$ cat config.mk
export PLATFORM = asap7
export DESIGN_NAME = fpu_wb_regs
export DESIGN_NICKNAME = d
export VERILOG_FILES = /design/src/rtl/fpu_pkg.sv /design/src/rtl/fpu_wb_regs.sv
export SDC_FILE = /design/constraint.sdc
export NUM_CORES = 1
export LEC_CHECK = 0
export BUFFER_PORTS_ARGS = -buffer_cell BUFx3_ASAP7_75t_R
export CAP_MARGIN = 20
export CELL_PAD_IN_SITES_DETAIL_PLACEMENT = 1
export CELL_PAD_IN_SITES_GLOBAL_PLACEMENT = 2
export CORE_ASPECT_RATIO = 2
export CORE_UTILIZATION = 39
export CORNER = TC
export DETAILED_ROUTE_END_ITERATION = 16
export PLACE_DENSITY_LB_ADDON = 0.1
export SLEW_MARGIN = 15
export SYNTH_ARGS = -nofsm -noshare
export SYNTH_HDL_FRONTEND = slang
export SYNTH_SLANG_ARGS = --single-unit
$ cat constraint.sdc
# times in ps, capacitances in fF
create_clock -name wb_clk_i -period 640 [get_ports wb_clk_i]
set_input_delay 128 -clock wb_clk_i [delete_from_list [all_inputs] [get_ports wb_clk_i]]
set_output_delay 128 -clock wb_clk_i [all_outputs]
set_load 2 [all_outputs]
$ cat src/rtl/fpu_pkg.sv
// Shared definitions for the FPU Wishbone register bank: register offsets,
// rounding-mode encodings, one-hot operation bit positions and flag order.
package fpu_pkg;

    // Byte offsets of the registers within the 256-byte window.
    localparam logic [7:0] A_OFF      = 8'h00;
    localparam logic [7:0] B_OFF      = 8'h04;
    localparam logic [7:0] C_OFF      = 8'h08;
    localparam logic [7:0] RESULT_OFF = 8'h0C;
    localparam logic [7:0] FLAGS_OFF  = 8'h10;
    localparam logic [7:0] STATUS_OFF = 8'h14;
    localparam logic [7:0] IRQ_EN_OFF = 8'h18;
    localparam logic [7:0] OP_OFF     = 8'h1C;
    localparam logic [7:0] CLEAR_OFF  = 8'h20;
    localparam logic [7:0] RM_OFF     = 8'h24;

    // IEEE-754 rounding modes as seen by the FPU core.
    typedef enum logic [2:0] {
        RM_RNE = 3'd0,
        RM_RTZ = 3'd1,
        RM_RDN = 3'd2,
        RM_RUP = 3'd3,
        RM_RMM = 3'd4
    } round_mode_e;

    // Bit of the OPERATION word that requests an operation (drives valid_o).
    localparam int OP_VALID_BIT = 12;

    // One-hot positions inside op_o.
    localparam int OP_BIT_ADD   = 0;
    localparam int OP_BIT_SUB   = 1;
    localparam int OP_BIT_MUL   = 2;
    localparam int OP_BIT_DIV   = 3;
    localparam int OP_BIT_SQRT  = 4;
    localparam int OP_BIT_FMA   = 5;
    localparam int OP_BIT_MIN   = 6;
    localparam int OP_BIT_MAX   = 7;
    localparam int OP_BIT_CMP   = 8;
    localparam int OP_BIT_F2I   = 9;
    localparam int OP_BIT_I2F   = 10;
    localparam int OP_BIT_CLASS = 11;

    // Exception flag order inside fpu_flags_i / FLAGS: {NV,DZ,OF,UF,NX}.
    localparam int FLAG_NX = 0;
    localparam int FLAG_UF = 1;
    localparam int FLAG_OF = 2;
    localparam int FLAG_DZ = 3;
    localparam int FLAG_NV = 4;

    // STATUS register bit positions.
    localparam int STATUS_DONE_BIT = 0;
    localparam int STATUS_BUSY_BIT = 1;

    // Replace only the byte lanes enabled in sel.
    function automatic logic [31:0] merge_bytes(input logic [31:0] old_val,
                                                input logic [31:0] new_val,
                                                input logic [3:0]  sel);
        logic [31:0] res;
        res = old_val;
        for (int i = 0; i < 4; i++) begin
            if (sel[i]) res[i*8 +: 8] = new_val[i*8 +: 8];
        end
        return res;
    endfunction

endpackage

$ cat src/rtl/fpu_wb_regs.sv
// Wishbone slave register bank in front of the single-precision FPU core.
// Holds operands, rounding mode and operation word, raises valid_o towards
// the core and captures result/flags when the core reports completion.
module fpu_wb_regs
    import fpu_pkg::*;
#(
    parameter logic [31:0] BASE_ADDR = 32'h3000_0000,
    parameter int          OP_W      = 12
) (
    input  logic            wb_clk_i,
    input  logic            rst_l,
    input  logic            wbs_stb_i,
    input  logic            wbs_cyc_i,
    input  logic            wbs_we_i,
    input  logic [3:0]      wbs_sel_i,
    input  logic [31:0]     wbs_adr_i,
    input  logic [31:0]     wbs_dat_i,
    output logic            wbs_ack_o,
    output logic [31:0]     wbs_dat_o,
    output logic [31:0]     a_o,
    output logic [31:0]     b_o,
    output logic [31:0]     c_o,
    output logic [2:0]      round_mode_o,
    output logic [OP_W-1:0] op_o,
    output logic            valid_o,
    input  logic [31:0]     fpu_result_i,
    input  logic [4:0]      fpu_flags_i,
    input  logic            fpu_valid_i,
    output logic            irq_o
);

    // Handshake: a request is cyc & stb & window hit while ack is low. It is
    // sampled on one edge, and ack (with registered read data) is high for
    // exactly the following cycle; a master holding stb through the ack cycle
    // is not re-acknowledged because ack itself masks the request. Writes
    // commit on the edge that raises ack. Addresses outside the window never
    // get an ack.
    logic       hit;
    logic       req;
    logic       wr;
    logic [7:0] off;

    logic [31:0]     a_q, a_d;
    logic [31:0]     b_q, b_d;
    logic [31:0]     c_q, c_d;
    logic [31:0]     result_q, result_d;
    logic [4:0]      flags_q, flags_d;
    logic [OP_W-1:0] op_q, op_d;
    logic            valid_q, valid_d;
    logic            done_q, done_d;
    logic            irq_en_q, irq_en_d;
    logic [2:0]      rm_q, rm_d;
    logic            ack_q, ack_d;
    logic [31:0]     dat_q, dat_d;

    logic [31:0] rdata;
    logic [31:0] op_word;
    logic [31:0] op_merge;
    logic [31:0] rm_merge;
    logic        unused_bits;

    assign hit = (wbs_adr_i[31:8] == BASE_ADDR[31:8]);
    assign req = wbs_cyc_i & wbs_stb_i & hit & ~ack_q;
    assign wr  = req & wbs_we_i;
    assign off = {wbs_adr_i[7:2], 2'b00};

    // Current OPERATION register contents as software sees them.
    always_comb begin
        op_word               = '0;
        op_word[OP_W-1:0]     = op_q;
        op_word[OP_VALID_BIT] = valid_q;
    end

    // Byte-lane merges for the partially implemented registers.
    assign op_merge = merge_bytes(op_word, wbs_dat_i, wbs_sel_i);
    assign rm_merge = merge_bytes({29'b0, rm_q}, wbs_dat_i, wbs_sel_i);

    // Bits that are intentionally dropped by the decode.
    assign unused_bits = ^{wbs_adr_i[1:0], op_merge[31:OP_VALID_BIT+1], rm_merge[31:3]};

    // Read mux; unmapped and write-only offsets read as zero.
    always_comb begin
        rdata = '0;
        case (off)
            A_OFF:      rdata = a_q;
            B_OFF:      rdata = b_q;
            C_OFF:      rdata = c_q;
            RESULT_OFF: rdata = result_q;
            FLAGS_OFF:  rdata[4:0] = flags_q;
            STATUS_OFF: begin
                rdata[STATUS_DONE_BIT] = done_q;
                rdata[STATUS_BUSY_BIT] = valid_q;
            end
            IRQ_EN_OFF: rdata[0] = irq_en_q;
            OP_OFF:     rdata = op_word;
            RM_OFF:     rdata[2:0] = rm_q;
            default:    rdata = '0;
        endcase
    end

    // Next-state for registers: software writes, then completion capture,
    // with the write winning valid_o and completion winning done.
    always_comb begin
        a_d      = a_q;
        b_d      = b_q;
        c_d      = c_q;
        result_d = result_q;
        flags_d  = flags_q;
        op_d     = op_q;
        valid_d  = valid_q;
        done_d   = done_q;
        irq_en_d = irq_en_q;
        rm_d     = rm_q;

        if (fpu_valid_i) begin
            result_d = fpu_result_i;
            flags_d  = fpu_flags_i;
            valid_d  = 1'b0;
        end

        if (wr) begin
            case (off)
                A_OFF:      a_d = merge_bytes(a_q, wbs_dat_i, wbs_sel_i);
                B_OFF:      b_d = merge_bytes(b_q, wbs_dat_i, wbs_sel_i);
                C_OFF:      c_d = merge_bytes(c_q, wbs_dat_i, wbs_sel_i);
                IRQ_EN_OFF: irq_en_d = wbs_dat_i[0];
                OP_OFF: begin
                    op_d = op_merge[OP_W-1:0];
                    // The valid bit lives in byte lane 1.
                    if (wbs_sel_i[1]) valid_d = op_merge[OP_VALID_BIT];
                end
                CLEAR_OFF:  if (wbs_dat_i[0]) done_d = 1'b0;
                RM_OFF:     rm_d = rm_merge[2:0];
                default:    ;
            endcase
        end

        if (fpu_valid_i) done_d = 1'b1;
    end

    // Bus response: one-cycle ack, read data only while ack is high.
    always_comb begin
        ack_d = req;
        dat_d = (req & ~wbs_we_i) ? rdata : 32'h0;
    end

    // State registers with asynchronous active-low reset.
    always_ff @(posedge wb_clk_i or negedge rst_l) begin
        if (!rst_l) begin
            a_q      <= '0;
            b_q      <= '0;
            c_q      <= '0;
            result_q <= '0;
            flags_q  <= '0;
            op_q     <= '0;
            valid_q  <= 1'b0;
            done_q   <= 1'b0;
            irq_en_q <= 1'b0;
            rm_q     <= RM_RNE;
            ack_q    <= 1'b0;
            dat_q    <= '0;
        end else begin
            a_q      <= a_d;
            b_q      <= b_d;
            c_q      <= c_d;
            result_q <= result_d;
            flags_q  <= flags_d;
            op_q     <= op_d;
            valid_q  <= valid_d;
            done_q   <= done_d;
            irq_en_q <= irq_en_d;
            rm_q     <= rm_d;
            ack_q    <= ack_d;
            dat_q    <= dat_d;
        end
    end

    assign wbs_ack_o    = ack_q;
    assign wbs_dat_o    = dat_q;
    assign a_o          = a_q;
    assign b_o          = b_q;
    assign c_o          = c_q;
    assign round_mode_o = rm_q;
    assign op_o         = op_q;
    assign valid_o      = valid_q;
    assign irq_o        = done_q & irq_en_q;

endmodule

== Yosys cells after proc, flatten, opt, wreduce, memory -nomap -nowiden ==
Cells that the tools add are included.
Operators by class
  equality and inequality tests: 10
  mux-type cells: 14
  bitwise operators: 8
  reductions and logical operators: 21
Operators with widths (count)
  $pmux 27 s5: 1
  $reduce_and 3->1: 16
  $mux 32: 1
  $eq 24x22->1 const B: 1
  $eq 6x3->1 const B: 4
  $eq 6x2->1 const B: 2
  $eq 6x4->1 const B: 2
  $pmux 2 s6: 1
  $pmux 1 s9: 1
  $logic_not 8->1: 1
  $mux 1: 8
  $pmux 1 s8: 1
  $pmux 1 s7: 1
  $and 1x1->1: 6
  $eq 6x1->1 const B: 1
  $reduce_bool 2->1: 3
  $not 1->1: 2
  $reduce_and 2->1: 1
Word-level totals
  bits in registers: 184
  input bits: 111
  output and inout port bits: 146
  word-level logic and storage cells: 75

== Longest topological paths before layout ==
  word-level depth: 6
  mapped depth: 8
  depth with buffers taken out: 5

== Least setup slack after synthesis ==
No wires, ideal clock.
  path kind: input to register
  start: input wbs_adr_i[18]
  end: register dat_q[10] (netlist: wbs_dat_o[10])
  library setup time: 19.5 ps
  arrival time: 366.4 ps
  data required time: 620.5 ps
  setup slack: 254.1 ps
  stages: 8
  buffers on the path: 3
  path through: OR4x1 > OR5x1 > OR4x1 > BUFx6f > BUFx12f > OR3x1 > BUFx6f > NOR2x2
Between the ends
  longest elaborated chain between the ends: 5
RTL lines
  start, declared: line fpu_wb_regs.sv:16  | input logic [31:0] wbs_adr_i,
  $eq 24x22->1: line fpu_wb_regs.sv:62  | assign hit = (wbs_adr_i[31:8] == BASE_ADDR[31:8]);
  $and 1x1->1 (2 in a row): line fpu_wb_regs.sv:63  | assign req = wbs_cyc_i & wbs_stb_i & hit & ~ack_q;
  $and 1x1->1: line fpu_wb_regs.sv:144  | dat_d = (req & ~wbs_we_i) ? rdata : 32'h0;
  $mux 32: line fpu_wb_regs.sv:144
  net dat_d[10]: line fpu_wb_regs.sv:54  | logic [31:0] dat_q, dat_d;
  end signal, assigned: line fpu_wb_regs.sv:174  | dat_q <= dat_d;
  end, declared: line fpu_wb_regs.sv:54
The timed path passes the listed nets, and every way through them passes these cells.
A chain may end at the register's enable or synchronous reset.

== Worst setup path after layout ==
  start: input wbs_adr_i[18]
  end: register b_q[8] (netlist: b_o[8])
Between the ends
  longest elaborated chain between the ends: 5
RTL lines
  $eq 24x22->1: line fpu_wb_regs.sv:62
  $and 1x1->1 (2 in a row): line fpu_wb_regs.sv:63
  $and 1x1->1: line fpu_wb_regs.sv:64  | assign wr = req & wbs_we_i;
  $reduce_and 3->1 (no line)
  end signal, assigned: line fpu_wb_regs.sv:151  | b_q <= '0;
  end signal, assigned: line fpu_wb_regs.sv:164  | b_q <= b_d;
  end, declared: line fpu_wb_regs.sv:44  | logic [31:0] b_q, b_d;
Every way passes these cells.

==> results_dict.tcl <==
set metrics [dict create \
    min_period_over_period_pct 66.0 \
    cts.clk_slew.worst_paths_ps 14 \
    grt_usage_pct 10.8 \
    rsz0062_at_grt "no" \
    tritoncts "done" \
    synth_top_area_share_pct 52.4 \
    drt_wl_total_mm 3.78 \
    async_reset_ff_share_pct 100 \
    area_growth_pct 30.6 \
    power.leakage_nw 147 \
    start_util_pct 39.4 \
    yosys-top-cells-area "DFFASRHQNx1, OA21x2, INVx1" \
    clk_latency_ps 82 \
    fillers 2310 \
    finalHoldViolCount 0 \
    cts_root_buffer "BUFx8" \
    ys_ff_latch 184 \
    fin_setup_tns_ps 0 \
    coreArea_um2 337 \
    yosysTopAreaCell "DFFASRHQNx1" \
    status "finished, final reports clean" \
    vias 10200 \
    rr_endpoint "b_o[8]" \
    gp_congestion 0.559 \
    hold_buffers 0 \
    grtUsagem3_pct 22.9 \
    io_pins 257 \
    irDropWorstVdd_mv 1.91 \
    nets 1413 \
    drive_gt1_share_pct 37.8 \
    synth_area_per_cell_um2 0.150 \
    remaining_drc_errors 0 \
    slew_headroom_pct 28.4 \
    finalCriticalPeriod_ps 422 \
    regToRegStartpoint "wbs_ack_o" \
    grt_max_degree 94 \
    die_x_um 15.1 \
    grt_pass1_vias 9723 \
    h-tree-depth 4 \
    maxCapViolations 0 \
    power_density_nw_per_um2 3650 \
    synthFlopType "DFFASRHQNx1" \
    finClkSkew_ps 7.35 \
    cts_made_buffers 17 \
    startpoint_type "input pin" \
    hold_class "input pin to async pin" \
    row_count 96 \
    clockBufferDepth 2 \
    setup_violations 0 \
    first_pass_iters 4 \
    worstSetupEndpointType "register" \
    yosys_warnings 1 \
    crit_path_max_fanout 36 \
    placed_cells 1473 \
    crit_arrival_ps 476 \
    synth_area_um2 133 \
    instances_no_fill 1507 \
    crit_path_start "wbs_adr_i[18]" \
    io_buffers 254 \
    r2r_slack_ps 255 \
    yosysSeqAreaShare_pct 52.4 \
    ys_types 26 \
    die_height_um 28.1 \
    grt_pass1_wl_mm 5.64 \
    worstMarginPinSlew_ps 229 \
    drtAntennaViolNets 0 \
    cts.sinks 184 \
    antenna_cells 0 \
    drv_slew 0 \
    busiest_layer "M3" \
    fmax_ghz 2.37 \
    reg2regPathDepth 6 \
    dieArea_um2 423 \
    globalRoutem4Util_pct 4.44 \
    m2_usage_pct 22.5 \
    syn-instance-count 887 \
    post_cts_resized 0 \
    drtIter0Drc 210 \
    vias_per_cell 6.78 \
    overflow 0 \
    routedWlPerCell_um 2.51 \
    place.detailed.hpwl_mm 2.74 \
    crit_type "input pin to register" \
    required_ps 694 \
    crit_path_end "b_o[8]" \
    post-cts-setup-buffer-count 0 \
]
[how the worst min path moves through the flow]
stage	from	endpoint	slack [ps]	depth (start not counted)
6_report	rst_l	b_o[6]	63	2
5_1_grt	rst_l	b_o[6]	59	2
4_1_cts	fpu_result_i[9]	result_q[9]	61	2
3_5_place_dp	op_o[6]	op_o[6]	77	2
3_3_place_gp	op_o[0]	op_o[0]	75	2
2_1_floorplan	op_o[7]	op_o[7]	72	2
[where the power goes]
group	switching [mW]	internal, mW	total, mW
clock network	0.152	0.206	0.358
registers	0.00585	0.214	0.220
logic	0.0337	0.0235	0.0573
[logic make-up after synthesis]
group,share of synthesized area (%)
AO/OA/AOI/OAI,22.2
buffers and inverters,8.93
flip-flops,52.4
other,0.0329
AND/OR/NAND/NOR,16.4
[cell usage after synthesis, drive strengths merged (2+ instances only)]
| cell type | instances |
|---|---|
| DFFASRHQN | 184 |
| INV | 157 |
| OA21 | 131 |
| OR4 | 65 |
| OR3 | 62 |
| BUF | 60 |
| NOR2 | 56 |
| OAI22 | 47 |
| AO21 | 41 |
| OA22 | 20 |
| OR2 | 14 |
| OAI21 | 12 |
| OA211 | 10 |
| NOR3 | 8 |
| AND2 | 6 |
| NAND2 | 5 |
| OR5 | 4 |
| AND3 | 2 |
[flip-flops by register name, indices dropped and copies added (netlist names)]
signal / flops
a_o: 32
b_o: 32
c_o: 32
result_q: 32
wbs_dat_o: 32
op_o: 12
flags_q: 5
round_mode_o: 3
done_q: 1
irq_en_q: 1
valid_o: 1
wbs_ack_o: 1
[final cells by class]
type                    count  area, um2  share of cell area [%]
multi-input cells         485       51.4                    29.6
flip-flops and latches    184       69.8                    40.1
inverters                 157       6.87                    3.95
repair buffers            273       25.0                    14.4
tie cells                 184       8.05                    4.63
clock inverters            11       1.27                   0.730
clock buffers              21       5.96                    3.43
well taps                 192       5.60                    3.22
[layout by cell type (no fill, tap or decap), types with 3 or more instances in the layout]
master,Yosys,final
AND2x2,6,6
AO21x1,41,41
BUFx10,0,3
BUFx16f,0,16
BUFx3,11,265
BUFx6f,4,4
DFFASRHQNx1,184,184
INVx1,157,157
INVx3,0,3
INVx6,0,3
NAND2x1,5,5
NOR2x1,48,48
NOR2x2,8,8
NOR3x1,6,6
OA211x2,10,10
OA21x2,131,131
OA22x2,20,20
OAI21x1,12,12
OAI22x1,47,47
OR2x2,14,14
OR3x1,62,62
OR4x1,65,65
OR5x1,4,4
TIEHIx1,1,184
[stage by stage]
stage / utilization [%] / area [um2] / power (mW) / setup slack [ps] / hold WS (ps)
after floorplan: - / 141 / 0.251 / 254 / 72.0
after global placement: 49.1 / 166 / 0.280 / 147 / 75.4
after detailed placement: 49.1 / 166 / 0.280 / 149 / 76.9
after CTS: 51.3 / 173 / 0.637 / 228 / 60.5
after global routing: 51.5 / 174 / 0.651 / 212 / 58.6
final: 51.5 / 174 / 0.635 / 218 / 62.9
[worst max-delay path: stages]
cell	delay [ps]
BUFx3	14
OR4x1	36
OR5x1	47
OR4x1	88
BUFx10	58
NOR2x1	48
OA21x2	35
[layer usage]
metal / wire length (um) / part of all wire [%] / up-vias
M5: 108 / 2.9 / 0
M1: - / - / 3656
M6: 0 / 0 / 0
M3: 1940 / 51 / 615
M7: 0 / 0 / -
M4: 384 / 10 / 102
M2: 1350 / 36 / 5838
No activity file was read; power rests on OpenSTA's default activity.
